===== src/rtl/vending_machine_multi.sv =====
// rtl/vending_machine_multi.sv - multi-product vending controller with greedy change stream; option macro VM_MULTI_VEND_EN
module vending_machine_multi #(
    parameter int                          NUM_DRINKS = 4,
    parameter int                          MONEY_W    = 8,
    parameter int                          SEL_W      = 3,
    parameter logic [NUM_DRINKS*MONEY_W-1:0] PRICE_LIST = {8'd25, 8'd20, 8'd15, 8'd10},
    parameter int                          STOCK_W    = 4,
    parameter int                          STOCK_INIT = 4,
    parameter int                          MAX_CREDIT = 200
) (
    input  logic                  clk,
    input  logic                  reset,
    input  logic                  coin_valid,
    input  logic [MONEY_W-1:0]    coin,
    input  logic [SEL_W-1:0]      drink_choose,
    input  logic                  cancel,
    input  logic                  restock,
    output logic [MONEY_W-1:0]    total_money,
    output logic [2:0]            state,
    output logic                  coin_reject,
    output logic [SEL_W-1:0]      drink_out,
    output logic                  drink_valid,
    output logic [MONEY_W-1:0]    change_coin,
    output logic                  change_valid,
    output logic [NUM_DRINKS-1:0] sold_out
);

    typedef enum logic [2:0] {
        S_IDLE     = 3'd0,
        S_ACCUM    = 3'd1,
        S_DISPENSE = 3'd2,
        S_CHANGE   = 3'd3
    } state_e;

    state_e               state_q, state_d;
    logic [MONEY_W-1:0]   total_q, total_d;
    logic [SEL_W-1:0]     drink_q, drink_d;
    logic                 coin_reject_q, coin_reject_d;
    logic [STOCK_W-1:0]   stock_q [NUM_DRINKS];
    logic [STOCK_W-1:0]   stock_d [NUM_DRINKS];

    logic [MONEY_W:0]     coin_sum;
    logic                 coin_legal;
    logic                 coin_ok;
    logic                 sel_hit;
    logic [MONEY_W-1:0]   sel_price;
    logic                 sel_in_stock;
    logic                 buy;
    logic                 restock_all;
    logic [MONEY_W-1:0]   change_amt;

    // Coin check: legal denomination and credit cap, summed one bit wider so it cannot wrap
    always_comb begin
        coin_sum   = {1'b0, total_q} + {1'b0, coin};
        coin_legal = (coin == MONEY_W'(1))  || (coin == MONEY_W'(5)) ||
                     (coin == MONEY_W'(10)) || (coin == MONEY_W'(50));
        coin_ok    = coin_valid && coin_legal && (coin_sum <= (MONEY_W+1)'(MAX_CREDIT));
    end

    // Look up price and stock of the requested product; ID 0 and IDs above NUM_DRINKS never hit
    always_comb begin
        sel_hit      = 1'b0;
        sel_price    = '0;
        sel_in_stock = 1'b0;
        for (int i = 0; i < NUM_DRINKS; i++) begin
            if (drink_choose == SEL_W'(i + 1)) begin
                sel_hit      = 1'b1;
                sel_price    = PRICE_LIST[i*MONEY_W +: MONEY_W];
                sel_in_stock = (stock_q[i] != '0);
            end
        end
    end

    // Largest hopper denomination not exceeding the remaining credit
    always_comb begin
        if (total_q >= MONEY_W'(50)) begin
            change_amt = MONEY_W'(50);
        end else if (total_q >= MONEY_W'(10)) begin
            change_amt = MONEY_W'(10);
        end else if (total_q >= MONEY_W'(5)) begin
            change_amt = MONEY_W'(5);
        end else if (total_q >= MONEY_W'(1)) begin
            change_amt = MONEY_W'(1);
        end else begin
            change_amt = '0;
        end
    end

    // Next-state, credit, product latch and reject decision
    always_comb begin
        state_d       = state_q;
        total_d       = total_q;
        drink_d       = drink_q;
        coin_reject_d = 1'b0;
        buy           = 1'b0;
        restock_all   = 1'b0;
        case (state_q)
            S_IDLE: begin
                restock_all = restock;
                if (coin_valid) begin
                    if (coin_ok) begin
                        total_d = coin_sum[MONEY_W-1:0];
                        state_d = S_ACCUM;
                    end else begin
                        coin_reject_d = 1'b1;
                    end
                end
            end
            S_ACCUM: begin
                if (cancel) begin
                    state_d       = S_CHANGE;
                    coin_reject_d = coin_valid;
                end else begin
                    // Affordability uses the credit held before any coin arriving this cycle
                    if (sel_hit && (total_q >= sel_price) && sel_in_stock) begin
                        buy     = 1'b1;
                        state_d = S_DISPENSE;
                        drink_d = drink_choose;
                    end
                    coin_reject_d = coin_valid && !coin_ok;
                    total_d = total_q - (buy ? sel_price : '0) + (coin_ok ? coin : '0);
                end
            end
            S_DISPENSE: begin
                coin_reject_d = coin_valid;
                if (total_q == '0) begin
                    state_d = S_IDLE;
                end else begin
`ifdef VM_MULTI_VEND_EN
                    state_d = S_ACCUM;
`else
                    state_d = S_CHANGE;
`endif
                end
            end
            S_CHANGE: begin
                coin_reject_d = coin_valid;
                total_d       = total_q - change_amt;
                if (total_d == '0) begin
                    state_d = S_IDLE;
                end
            end
            default: begin
                state_d = S_IDLE;
            end
        endcase
    end

    // Stock counters: full reload on restock, single decrement on a purchase
    always_comb begin
        for (int i = 0; i < NUM_DRINKS; i++) begin
            stock_d[i] = stock_q[i];
            if (restock_all) begin
                stock_d[i] = STOCK_W'(STOCK_INIT);
            end else if (buy && (drink_choose == SEL_W'(i + 1))) begin
                stock_d[i] = stock_q[i] - STOCK_W'(1);
            end
        end
    end

    // State and datapath registers; reset abandons any vend or change in progress
    always_ff @(posedge clk) begin
        if (reset) begin
            state_q       <= S_IDLE;
            total_q       <= '0;
            drink_q       <= '0;
            coin_reject_q <= 1'b0;
            for (int i = 0; i < NUM_DRINKS; i++) begin
                stock_q[i] <= STOCK_W'(STOCK_INIT);
            end
        end else begin
            state_q       <= state_d;
            total_q       <= total_d;
            drink_q       <= drink_d;
            coin_reject_q <= coin_reject_d;
            for (int i = 0; i < NUM_DRINKS; i++) begin
                stock_q[i] <= stock_d[i];
            end
        end
    end

    assign total_money  = total_q;
    assign state        = state_q;
    assign coin_reject  = coin_reject_q;
    assign drink_out    = drink_q;
    assign drink_valid  = (state_q == S_DISPENSE);
    assign change_valid = (state_q == S_CHANGE) && (total_q != '0);
    assign change_coin  = change_valid ? change_amt : '0;

    for (genvar g = 0; g < NUM_DRINKS; g++) begin : g_sold_out
        assign sold_out[g] = (stock_q[g] == '0);
    end

endmodule


===== config.mk =====
export PLATFORM = asap7
export DESIGN_NAME = vending_machine_multi
export DESIGN_NICKNAME = d
export VERILOG_FILES = /design/src/rtl/vending_machine_multi.sv
export SDC_FILE = /design/constraint.sdc
export NUM_CORES = 1
export LEC_CHECK = 0
export ABC_AREA = 1
export BUFFER_PORTS_ARGS = -buffer_cell BUFx3_ASAP7_75t_R
export CAP_MARGIN = 15
export CORE_MARGIN = 0.75
export CORE_UTILIZATION = 45
export CORNER = BC
export CTS_BUF_LIST = BUFx16f_ASAP7_75t_R
export DETAILED_ROUTE_END_ITERATION = 10
export PLACE_DENSITY = 0.73
export SLEW_MARGIN = 20
export SYNTH_ARGS = -nofsm -noshare
export SYNTH_HDL_FRONTEND = slang
export SYNTH_SLANG_ARGS = --single-unit

===== constraint.sdc =====
# times in ps, capacitances in fF
create_clock -name clk -period 640 [get_ports clk]
set_input_delay 128 -clock clk [delete_from_list [all_inputs] [get_ports clk]]
set_output_delay 128 -clock clk [all_outputs]
set_load 1 [all_outputs]

==> flow_summary_export.csv, run 1 <==
group,metric,value,unit
worst_setup_path,worstPathRequired,660,ps
worst_setup_path,worstPathMaxFanout,8,
sta,skew,3.05,ps
finish,drive_gt1_share,31.4,%
clock_network,cts.htree.levels,2,
sta,fin_crit_sh,86.6,%
clock_network,clk_latency,33,ps
finish,antennaDiodeCount,0,
floorplan,io_pins,45,
placement,post-place-ws,53.9,ps
worst_setup_path,arrival,575,ps
placement,dp_hpwl,771,microns
clock_network,ctsLongestPathBuffers,2,
detailed_routing,wl_m4,76,microns
clock_network,postCtsHoldBufs,0,
job,drv_cap,0,
sta,setup_slack,85.6,ps
detailed_routing,first_iter_violations,72,
worst_setup_path,crit_path_start_kind,"input pin",
global_route,use_m3,18.1,%
detailed_routing,wl,931,microns
sta,hold_viol_final,0,
detailed_routing,wl_m3,475,microns
worst_setup_path,worstRegToRegCells,24,
detailed_routing,ant_nets,0,
power_and_ir_drop,p_leak,35.7,nW
finish,fillers,551,
global_route,grtUsagem2,19.7,%
synthesis,ys_types,39,
synthesis,yosysWarnings,1,
detailed_routing,drc,0,
global_route,busiest_layer,"M2",
worst_setup_path,max_stage_delay,64,ps
synthesis,post_synth_inst_count,419,
worst_setup_path,critical_path.cell_chain,"BUFx3, INVx1, FAx1, INVx1, FAx1, INVx1, AOI21x1, INVx1, AOI21x1, AOI21x1, NAND2x1, NAND2x1, OAI21x1, NOR2x1, FAx1, NOR2x1, AO21x1, OA21x2, AND2x2, AO21x1, AND2x2, OAI21x1, NAND2x1, AOI21x1",
clock_network,cts_resized,0,
clock_network,cts_buffers,5,
placement,globalplace.congestion,0.586,
worst_setup_path,r2r_slack,107,ps
synthesis,ys.flop_type,"DFFHQNx1",
min_path,holdPathStages,1,
worst_setup_path,r2r_start,"total_money[0]",
min_path,min_to,"stock_q[1][2]",
worst_setup_path,rr_endpoint,"total_money[6]",
clock_network,root_buffer,"BUFx16f",
synthesis,synth_seq_cells,30,
floorplan,chipWidth,11.7,microns
global_route,gr-total-overflow,0,
synthesis,synthArstFlopShare,0,%
detailed_routing,vias_per_cell,6.52,
placement,portBuffers,41,
global_route,grt_max_degree,13,
min_path,hold_class,"reg2reg",
detailed_routing,dr_total_vias,3456,
sta,max_freq,1.80,GHz
power_and_ir_drop,cellPowerDensity,11400,nW/um^2
finish,final_common_cell,"INVx1",
detailed_routing,first_pass_iters,2,
sta,slew_viol_final,0,
sta,slew_headroom,68.6,%
finish,syn2layout_area_growth,13.1,%
finish,final_cell_mix,"INVx1, NOR2x1, NAND2x1",
clock_network,clk_pin_slew,7,ps
clock_network,postCtsSetupBuffers,0,
floorplan,core_area,101,sq um
synthesis,syn_area_per_cell,0.111,sq um
floorplan,num_rows,37,
worst_setup_path,endpoint_kind,"register",
detailed_routing,wl_m2,355,microns
clock_network,cts_tree,"done",
floorplan,die_area,136,sq um
synthesis,seq_area_frac_synth,18.8,%
global_route,grt_usage,8.71,%
floorplan,initial_core_util,45.9,%
sta,rsz0062_at_grt,"no",
worst_setup_path,slowest_stage,"FAx1",
outcome,status,"completed",
clock_network,cts_sinks,30,
min_path,worstHoldStart,"stock_q[1][2]",
power_and_ir_drop,ir_drop,0.00366,V
detailed_routing,wl_per_cell,1.76,microns
global_route,grt_pass1_wl,1530,microns
sta,holdWs,35.1,ps
finish,layout.nets,481,
global_route,grt_pass1_vias,3297,
global_route,m4_usage,2.54,%
sta,finalSetupViolCount,0,
sta,tns,0,ps
worst_setup_path,critPathKind,"in2reg",
floorplan,die_height,11.7,microns
sta,finalCriticalPeriod,554,ps
synthesis,syn_area,46.5,sq um
sta,worstMarginPinSlew,101,ps
[kinds of logic after synthesis]
group                      count (synthesis)  synth area share [%]
AOI/OAI and AO/OA                        109                  26.0
xor gates and xnor gates                  21                  7.27
adders and majority gates                 14                  5.51
buffers and inverters                     89                  11.4
DFF                                       30                  18.8
other                                      1                0.0940
and+or+nand+nor                          155                  30.9
[how the worst max path moves through the flow]
stage | to | slack [ps] | startpoint | depth (start not counted)
after floorplan | total_money[6] | 95 | coin[1] | 23
after global placement | total_money[6] | 65 | coin[1] | 24
after detailed placement | total_money[6] | 54 | coin[1] | 24
after CTS | total_money[6] | 89 | coin[1] | 24
after global routing | total_money[6] | 65 | coin[1] | 24
final | total_money[6] | 86 | coin[1] | 24
[sequential cells by signal, summed over array words and instances (netlist names)]
| name | cells |
|---|---|
| drink_out | 3 |
| stock_q | 16 |
| coin_reject | 1 |
| state | 2 |
| total_money | 8 |
[stage by stage]
stage / std cells / utilization, % / total power [mW] / cell area (sq um)
after floorplan: 421 / - / 0.445 / 46.6
after global placement: 522 / 49.9 / 0.474 / 50.6
after detailed placement: 522 / 49.9 / 0.478 / 50.6
after CTS: 530 / 51.9 / 0.598 / 52.6
after global routing: 530 / 51.9 / 0.620 / 52.6
final: 530 / 51.9 / 0.598 / 52.6
[cells in the mapped netlist, drive strengths merged (5+ instances only)]
master   n  area share [%]
AND2    23             4.3
AND3    21             3.9
AO21    23             4.3
AOI21   26             6.5
BUF     14             3.9
DFFHQN  30              19
FA      10             4.4
INV     75             7.6
NAND2   47             9.2
NOR2    47             9.2
OA21    20             4.4
OA211    8             2.0
OAI21   22             5.5
OR3      5            0.97
XNOR2    5             1.7
XOR2    16             5.5
[critical path: cells and delay by family]
family / cells / cell delay (ps)
fa+ha+maj: 3 / 124
simple gates: 7 / 96
compound gates: 9 / 142
buf+inv: 5 / 80
[final cells by class]
| cell class | instances | area, sq um | share of cell area, % |
|---|---|---|---|
| Multi-Input combinational cell | 299 | 32.4 | 61.6 |
| Inverter | 75 | 3.53 | 6.71 |
| Clock buffer | 6 | 1.92 | 3.66 |
| Tie cell | 3 | 0.131 | 0.249 |
| Tap cell | 74 | 2.16 | 4.10 |
| Sequential cell | 30 | 8.75 | 16.6 |
| Clock inverter | 2 | 0.117 | 0.222 |
| Timing Repair Buffer | 41 | 3.59 | 6.82 |
[layer usage]
layer	part of all wire, %	vias up
M1	-	1387
M2	38	1867
M3	51	165
M4	8.2	37
M5	2.5	0
M6	0	0
M7	0	-
[report_power, final]
part           leakage [nW]  internal, mW  switching (mW)
Combinational          28.9         0.170           0.208
Clock                  2.02        0.0859          0.0348
Sequential             4.77        0.0827          0.0169
Total                  35.7         0.338           0.260
(Power assumes the default switching activity.)
==> inputs of run 2 (changes only) <==
- BUFFER_PORTS_ARGS: -buffer_cell BUFx3_ASAP7_75t_R -> -buffer_cell BUFx2_ASAP7_75t_R
==> run 2 against run 1 <==
Effect of this change:
- maximum frequency is 0.35% lower
- die area stayed put
- count of clock-buffer cells in the layout stayed put
- wire length stayed put
- critical path depth is 1 lower
- register-to-register slack better by 4 ps
- global-route usage hardly changed
- cell area is 1.1% lower
- clock skew is 0.23 ps lower
- critical endpoint unchanged
- largest cell class unchanged
- largest power group unchanged
- highest routed layer unchanged
==> flow_summary_export.csv, run 2 (synthesis results as in run 1) <==
group,metric,value,unit
global_route,grt_max_degree,13,
clock_network,ctsLongestPathBuffers,2,
finish,final_common_cell,"INVx1",
sta,finalSetupViolCount,0,
sta,skew,2.82,ps
global_route,gr-total-overflow,0,
global_route,grt_usage,8.73,%
power_and_ir_drop,p_seq_share,16.8,%
finish,drive_gt1_share,31.4,%
clock_network,postCtsHoldBufs,0,
finish,final_util,51.3,%
min_path,hold_class,"reg2reg",
clock_network,clk_pin_slew,8,ps
detailed_routing,drc,0,
sta,hold_viol_final,0,
placement,dp_hpwl,768,microns
clock_network,cts_resized,0,
floorplan,io_pins,45,
finish,largest_reg_flops,16,
sta,slew_viol_final,0,
global_route,grt_pass1_wl,1530,microns
clock_network,cts_sinks,30,
worst_setup_path,arrival,576,ps
job,drv_cap,0,
placement,globalplace.congestion,0.592,
power_and_ir_drop,total_power,594,uW
power_and_ir_drop,p_sw_share,43.5,%
finish,top_register,"stock_q",
floorplan,core_area,101,sq um
finish,syn2layout_area_growth,11.8,%
global_route,grt_pass1_vias,3316,
worst_setup_path,worstPathRequired,659,ps
clock_network,cts_tree,"done",
floorplan,num_rows,37,
clock_network,cts.htree.levels,2,
clock_network,postCtsSetupBuffers,0,
placement,portBuffers,41,
power_and_ir_drop,clkPwrFrac,20.3,%
floorplan,chipWidth,11.7,microns
power_and_ir_drop,cellPowerDensity,11400,nW/um^2
detailed_routing,wl,931,microns
sta,max_freq,1.80,GHz
clock_network,cts_buffers,5,
sta,finalCriticalPeriod,556,ps
finish,layout.nets,481,
sta,tns,0,ps
detailed_routing,first_pass_iters,3,
clock_network,root_buffer,"BUFx16f",
power_and_ir_drop,intPower,335,uW
detailed_routing,wl_per_cell,1.76,microns
sta,fin_crit_sh,86.9,%
finish,final_cell_mix,"INVx1, NOR2x1, NAND2x1",
floorplan,initial_core_util,45.9,%
floorplan,die_area,136,sq um
detailed_routing,dr_total_vias,3541,
power_and_ir_drop,ir_drop,0.00374,V
worst_setup_path,endpoint_kind,"register",
floorplan,die_height,11.7,microns
power_and_ir_drop,combPwrFrac,62.9,%
worst_setup_path,crit_path_start_kind,"input pin",
detailed_routing,first_iter_violations,52,
sta,worstMarginPinSlew,99.4,ps
finish,antennaDiodeCount,0,
sta,rsz0062_at_grt,"no",
power_and_ir_drop,switchingPower,259,uW
outcome,status,"completed",
detailed_routing,ant_nets,0,
sta,slew_headroom,69.0,%
worst_setup_path,worstPathMaxFanout,8,
detailed_routing,vias_per_cell,6.68,
power_and_ir_drop,p_leak,34.5,nW
worst_setup_path,critPathKind,"in2reg",
finish,fillers,556,
clock_network,clk_latency,32,ps
run 2: cell types whose count changed in the layout (fill, tap and decap cells not counted):
cell	change
BUFx3	-41
BUFx2	+41
run 2: through the flow:
stage | cell area [sq um] | instances | hold slack, ps | setup WS (ps)
after floorplan | 46.6 | 421 | 33.9 | 95.4
after global placement | 50.0 | 522 | 34.8 | 62.0
after detailed placement | 50.0 | 522 | 35.2 | 52.6
after CTS | 52.0 | 530 | 35.4 | 88.0
after global routing | 52.0 | 530 | 36.4 | 62.2
final | 52.0 | 530 | 35.3 | 83.6
run 2: cell type report:
class	instances	area, sq um	area share (%)
flip-flops and latches	30	8.75	16.8
repair buffers	41	2.99	5.75
multi-input cells	299	32.4	62.3
tie cells	3	0.131	0.252
inverters	75	3.53	6.78
clock inverters	2	0.117	0.224
well taps	74	2.16	4.15
clock buffers	6	1.92	3.70
run 2: metal layers:
layer / part of all wire [%] / routed length (microns) / global-route usage (%)
M2: 37 / 343 / 19.9
M3: 50 / 470 / 18.1
M4: 10 / 94 / 2.31
M5: 2.5 / 23 / 1.81
M6: 0 / 0 / 0
M7: 0 / 0 / 0
run 2: final timing paths:
path                            cells after the start           start  slack [ps]        endpoint
worst max-delay path                               23         coin[0]          84  total_money[6]
worst min-delay path                                1   stock_q[1][2]          35   stock_q[1][2]
worst max register to register                     23  total_money[0]         110  total_money[6]
worst min register to register                      1   stock_q[1][2]          35   stock_q[1][2]
run 2: worst max-delay path, stage by stage:
cell and delay [ps]:
BUFx2 16, NAND2x1 14, FAx1 25, INVx1 25, FAx1 46, OR2x2 21, NOR2x1 11, AOI21x1 12
AOI21x1 8, NAND2x1 9, NAND2x1 8, OAI21x1 32, NOR2x1 19, FAx1 63, NOR2x1 18, AO21x1 18
OA21x2 18, AND2x2 17, AO21x1 20, AND2x2 16, OAI21x1 9, NAND2x1 9, AOI21x1 9
run 2: power by group through the flow:
stage          Combinational (mW)  Sequential, mW  Clock [mW]
2_1_floorplan               0.354          0.0905           0
3_3_place_gp                0.369           0.101           0
3_5_place_dp                0.372           0.101           0
4_1_cts                     0.373          0.0994       0.122
5_1_grt                     0.392           0.100       0.124
6_report                    0.374          0.0997       0.121
==> inputs of run 3 (changes only) <==
- CORE_UTILIZATION: 45 -> 40
- PLACE_DENSITY: 0.73 -> 0.67
==> run 3 against run 2 <==
Effect of this change:
- setup slack improved by 0.20 ps
- via count fell by 3.4%
- combinational power barely moved
==> flow_summary_export.csv, run 3 (synthesis results as in run 1) <==
group,metric,value,unit
worst_setup_path,endpoint_kind,"register",
worst_setup_path,worstRegToRegCells,23,
finish,stdcell_count,533,
sta,finalCriticalPeriod,556,ps
floorplan,chipWidth,12.3,microns
job,drv_cap,0,
clock_network,cts.htree.levels,2,
worst_setup_path,worstPathRequired,660,ps
global_route,grt_usage,8.02,%
worst_setup_path,critPathKind,"in2reg",
detailed_routing,first_pass_iters,3,
worst_setup_path,r2r_slack,112,ps
min_path,min_to,"stock_q[1][2]",
clock_network,postCtsHoldBufs,0,
clock_network,clk_pin_slew,8,ps
clock_network,cts_sinks,30,
worst_setup_path,crit_path_start_kind,"input pin",
outcome,status,"completed",
finish,final_common_cell,"INVx1",
global_route,grt_pass1_vias,3353,
worst_setup_path,critical_path.cell_chain,"BUFx2, NAND2x1, FAx1, INVx1, FAx1, OR2x2, NOR2x1, AOI21x1, AOI21x1, NAND2x1, NAND2x1, OAI21x1, NOR2x1, FAx1, NOR2x1, AO21x1, OA21x2, AND2x2, AO21x1, AND2x2, OAI21x1, NAND2x1, AOI21x1",
power_and_ir_drop,ir_drop,0.00351,V
power_and_ir_drop,cellPowerDensity,11200,nW/um^2
finish,layout.nets,481,
clock_network,cts_tree,"done",
power_and_ir_drop,total_power,579,uW
global_route,grt_pass1_wl,1580,microns
min_path,holdPathStages,1,
placement,globalplace.congestion,0.595,
floorplan,initial_core_util,41.1,%
finish,fillers,623,
floorplan,die_height,12.3,microns
worst_setup_path,r2r_start,"total_money[0]",
detailed_routing,dr_total_vias,3419,
sta,skew,2.00,ps
worst_setup_path,rr_endpoint,"total_money[6]",
worst_setup_path,crit_top_cell,"NAND2x1",
finish,antennaDiodeCount,0,
clock_network,ctsLongestPathBuffers,2,
sta,tns,0,ps
power_and_ir_drop,p_leak,34.2,nW
worst_setup_path,worstPathMaxFanout,8,
detailed_routing,wl_per_cell,1.77,microns
detailed_routing,first_iter_violations,42,
detailed_routing,drc,0,
clock_network,clk_latency,31,ps
finish,largest_reg_flops,16,
worst_setup_path,slowest_stage,"FAx1",
finish,design_area,51.8,sq um
sta,rsz0062_at_grt,"no",
min_path,worstHoldStart,"stock_q[1][2]",
global_route,gr-total-overflow,0,
finish,syn2layout_area_growth,11.4,%
placement,dp_hpwl,792,microns
sta,max_freq,1.80,GHz
floorplan,core_area,113,sq um
placement,place_area,50.1,sq um
detailed_routing,wl_m4,61,microns
sta,finalSetupViolCount,0,
floorplan,num_rows,39,
detailed_routing,top_layer,"M5",
detailed_routing,vias_per_cell,6.41,
finish,drive_gt1_share,31.2,%
finish,final_util,45.8,%
detailed_routing,wl_m3,500,microns
clock_network,cts_resized,0,
detailed_routing,wl_m2,359,microns
sta,worstMarginPinSlew,99.0,ps
detailed_routing,wl,943,microns
clock_network,root_buffer,"BUFx16f",
clock_network,cts_buffers,5,
placement,portBuffers,41,
floorplan,die_area,151,sq um
clock_network,postCtsSetupBuffers,0,
sta,hold_viol_final,0,
detailed_routing,ant_nets,0,
worst_setup_path,path_buf_inv,2,
floorplan,io_pins,45,
sta,fin_crit_sh,86.9,%
placement,placed_cells_incl_taps,526,
worst_setup_path,arrival,577,ps
global_route,grt_max_degree,13,
sta,slew_viol_final,0,
min_path,hold_class,"reg2reg",
finish,final_cell_mix,"INVx1, NOR2x1, NAND2x1",
finish,top_register,"stock_q",
sta,slew_headroom,69.1,%
worst_setup_path,path_delay_family,"simple AND/OR/NAND/NOR gates",
worst_setup_path,max_stage_delay,63,ps
-- run 3: changes by cell type in the layout (fill, tap and decap cells not counted) --
cell,delta
BUFx16f,-1
INVx3,+1
INVx2,-1
-- run 3: power breakdown --
part	total, mW	switching (mW)	internal, mW
registers	0.0996	0.0168	0.0828
clock network	0.105	0.0329	0.0722
logic	0.375	0.208	0.167
-- run 3: worst register-to-register path: cells and delay by family, from the launching register on --
kind | cells | stage delay, ps
AOI/OAI and AO/OA | 8 | 128
DFF | 1 | 60
and+or+nand+nor | 10 | 147
buffers and inverters | 2 | 50
adders and majority gates | 3 | 134
-- run 3: how the worst max path moves through the flow --
stage,start,end,slack (ps),cells past startpoint
after global placement,coin[0],total_money[6],61,23
final,coin[0],total_money[6],84,23
after detailed placement,coin[0],total_money[6],50,23
after floorplan,coin[1],total_money[6],95,23
after global routing,coin[1],total_money[6],60,24
after CTS,coin[0],total_money[6],84,23
-- run 3: per-layer routing --
| metal | up-vias | track usage, % |
|---|---|---|
| M5 | 0 | 1.52 |
| M2 | 1840 | 17.8 |
| M4 | 41 | 1.78 |
| M7 | - | 0 |
| M3 | 153 | 17.5 |
| M1 | 1385 | - |
| M6 | 0 | 0 |
-- run 3: cell type report --
cell class,count,area [sq um],share of cell area [%]
Tap cell,78,2.27,4.39
Clock buffer,5,1.60,3.09
Clock inverter,2,0.131,0.253
Sequential cell,30,8.75,16.9
Timing Repair Buffer,41,2.99,5.77
Inverter,75,3.53,6.81
Tie cell,3,0.131,0.253
Multi-Input combinational cell,299,32.4,62.6
-- run 3: through the flow --
step	setup slack, ps	hold WS [ps]
global route	59.6	36.7
floorplan	95.4	33.9
finish	83.8	36.1
CTS	84.2	36.3
detailed placement	49.7	35.9
global placement	61.2	34.7
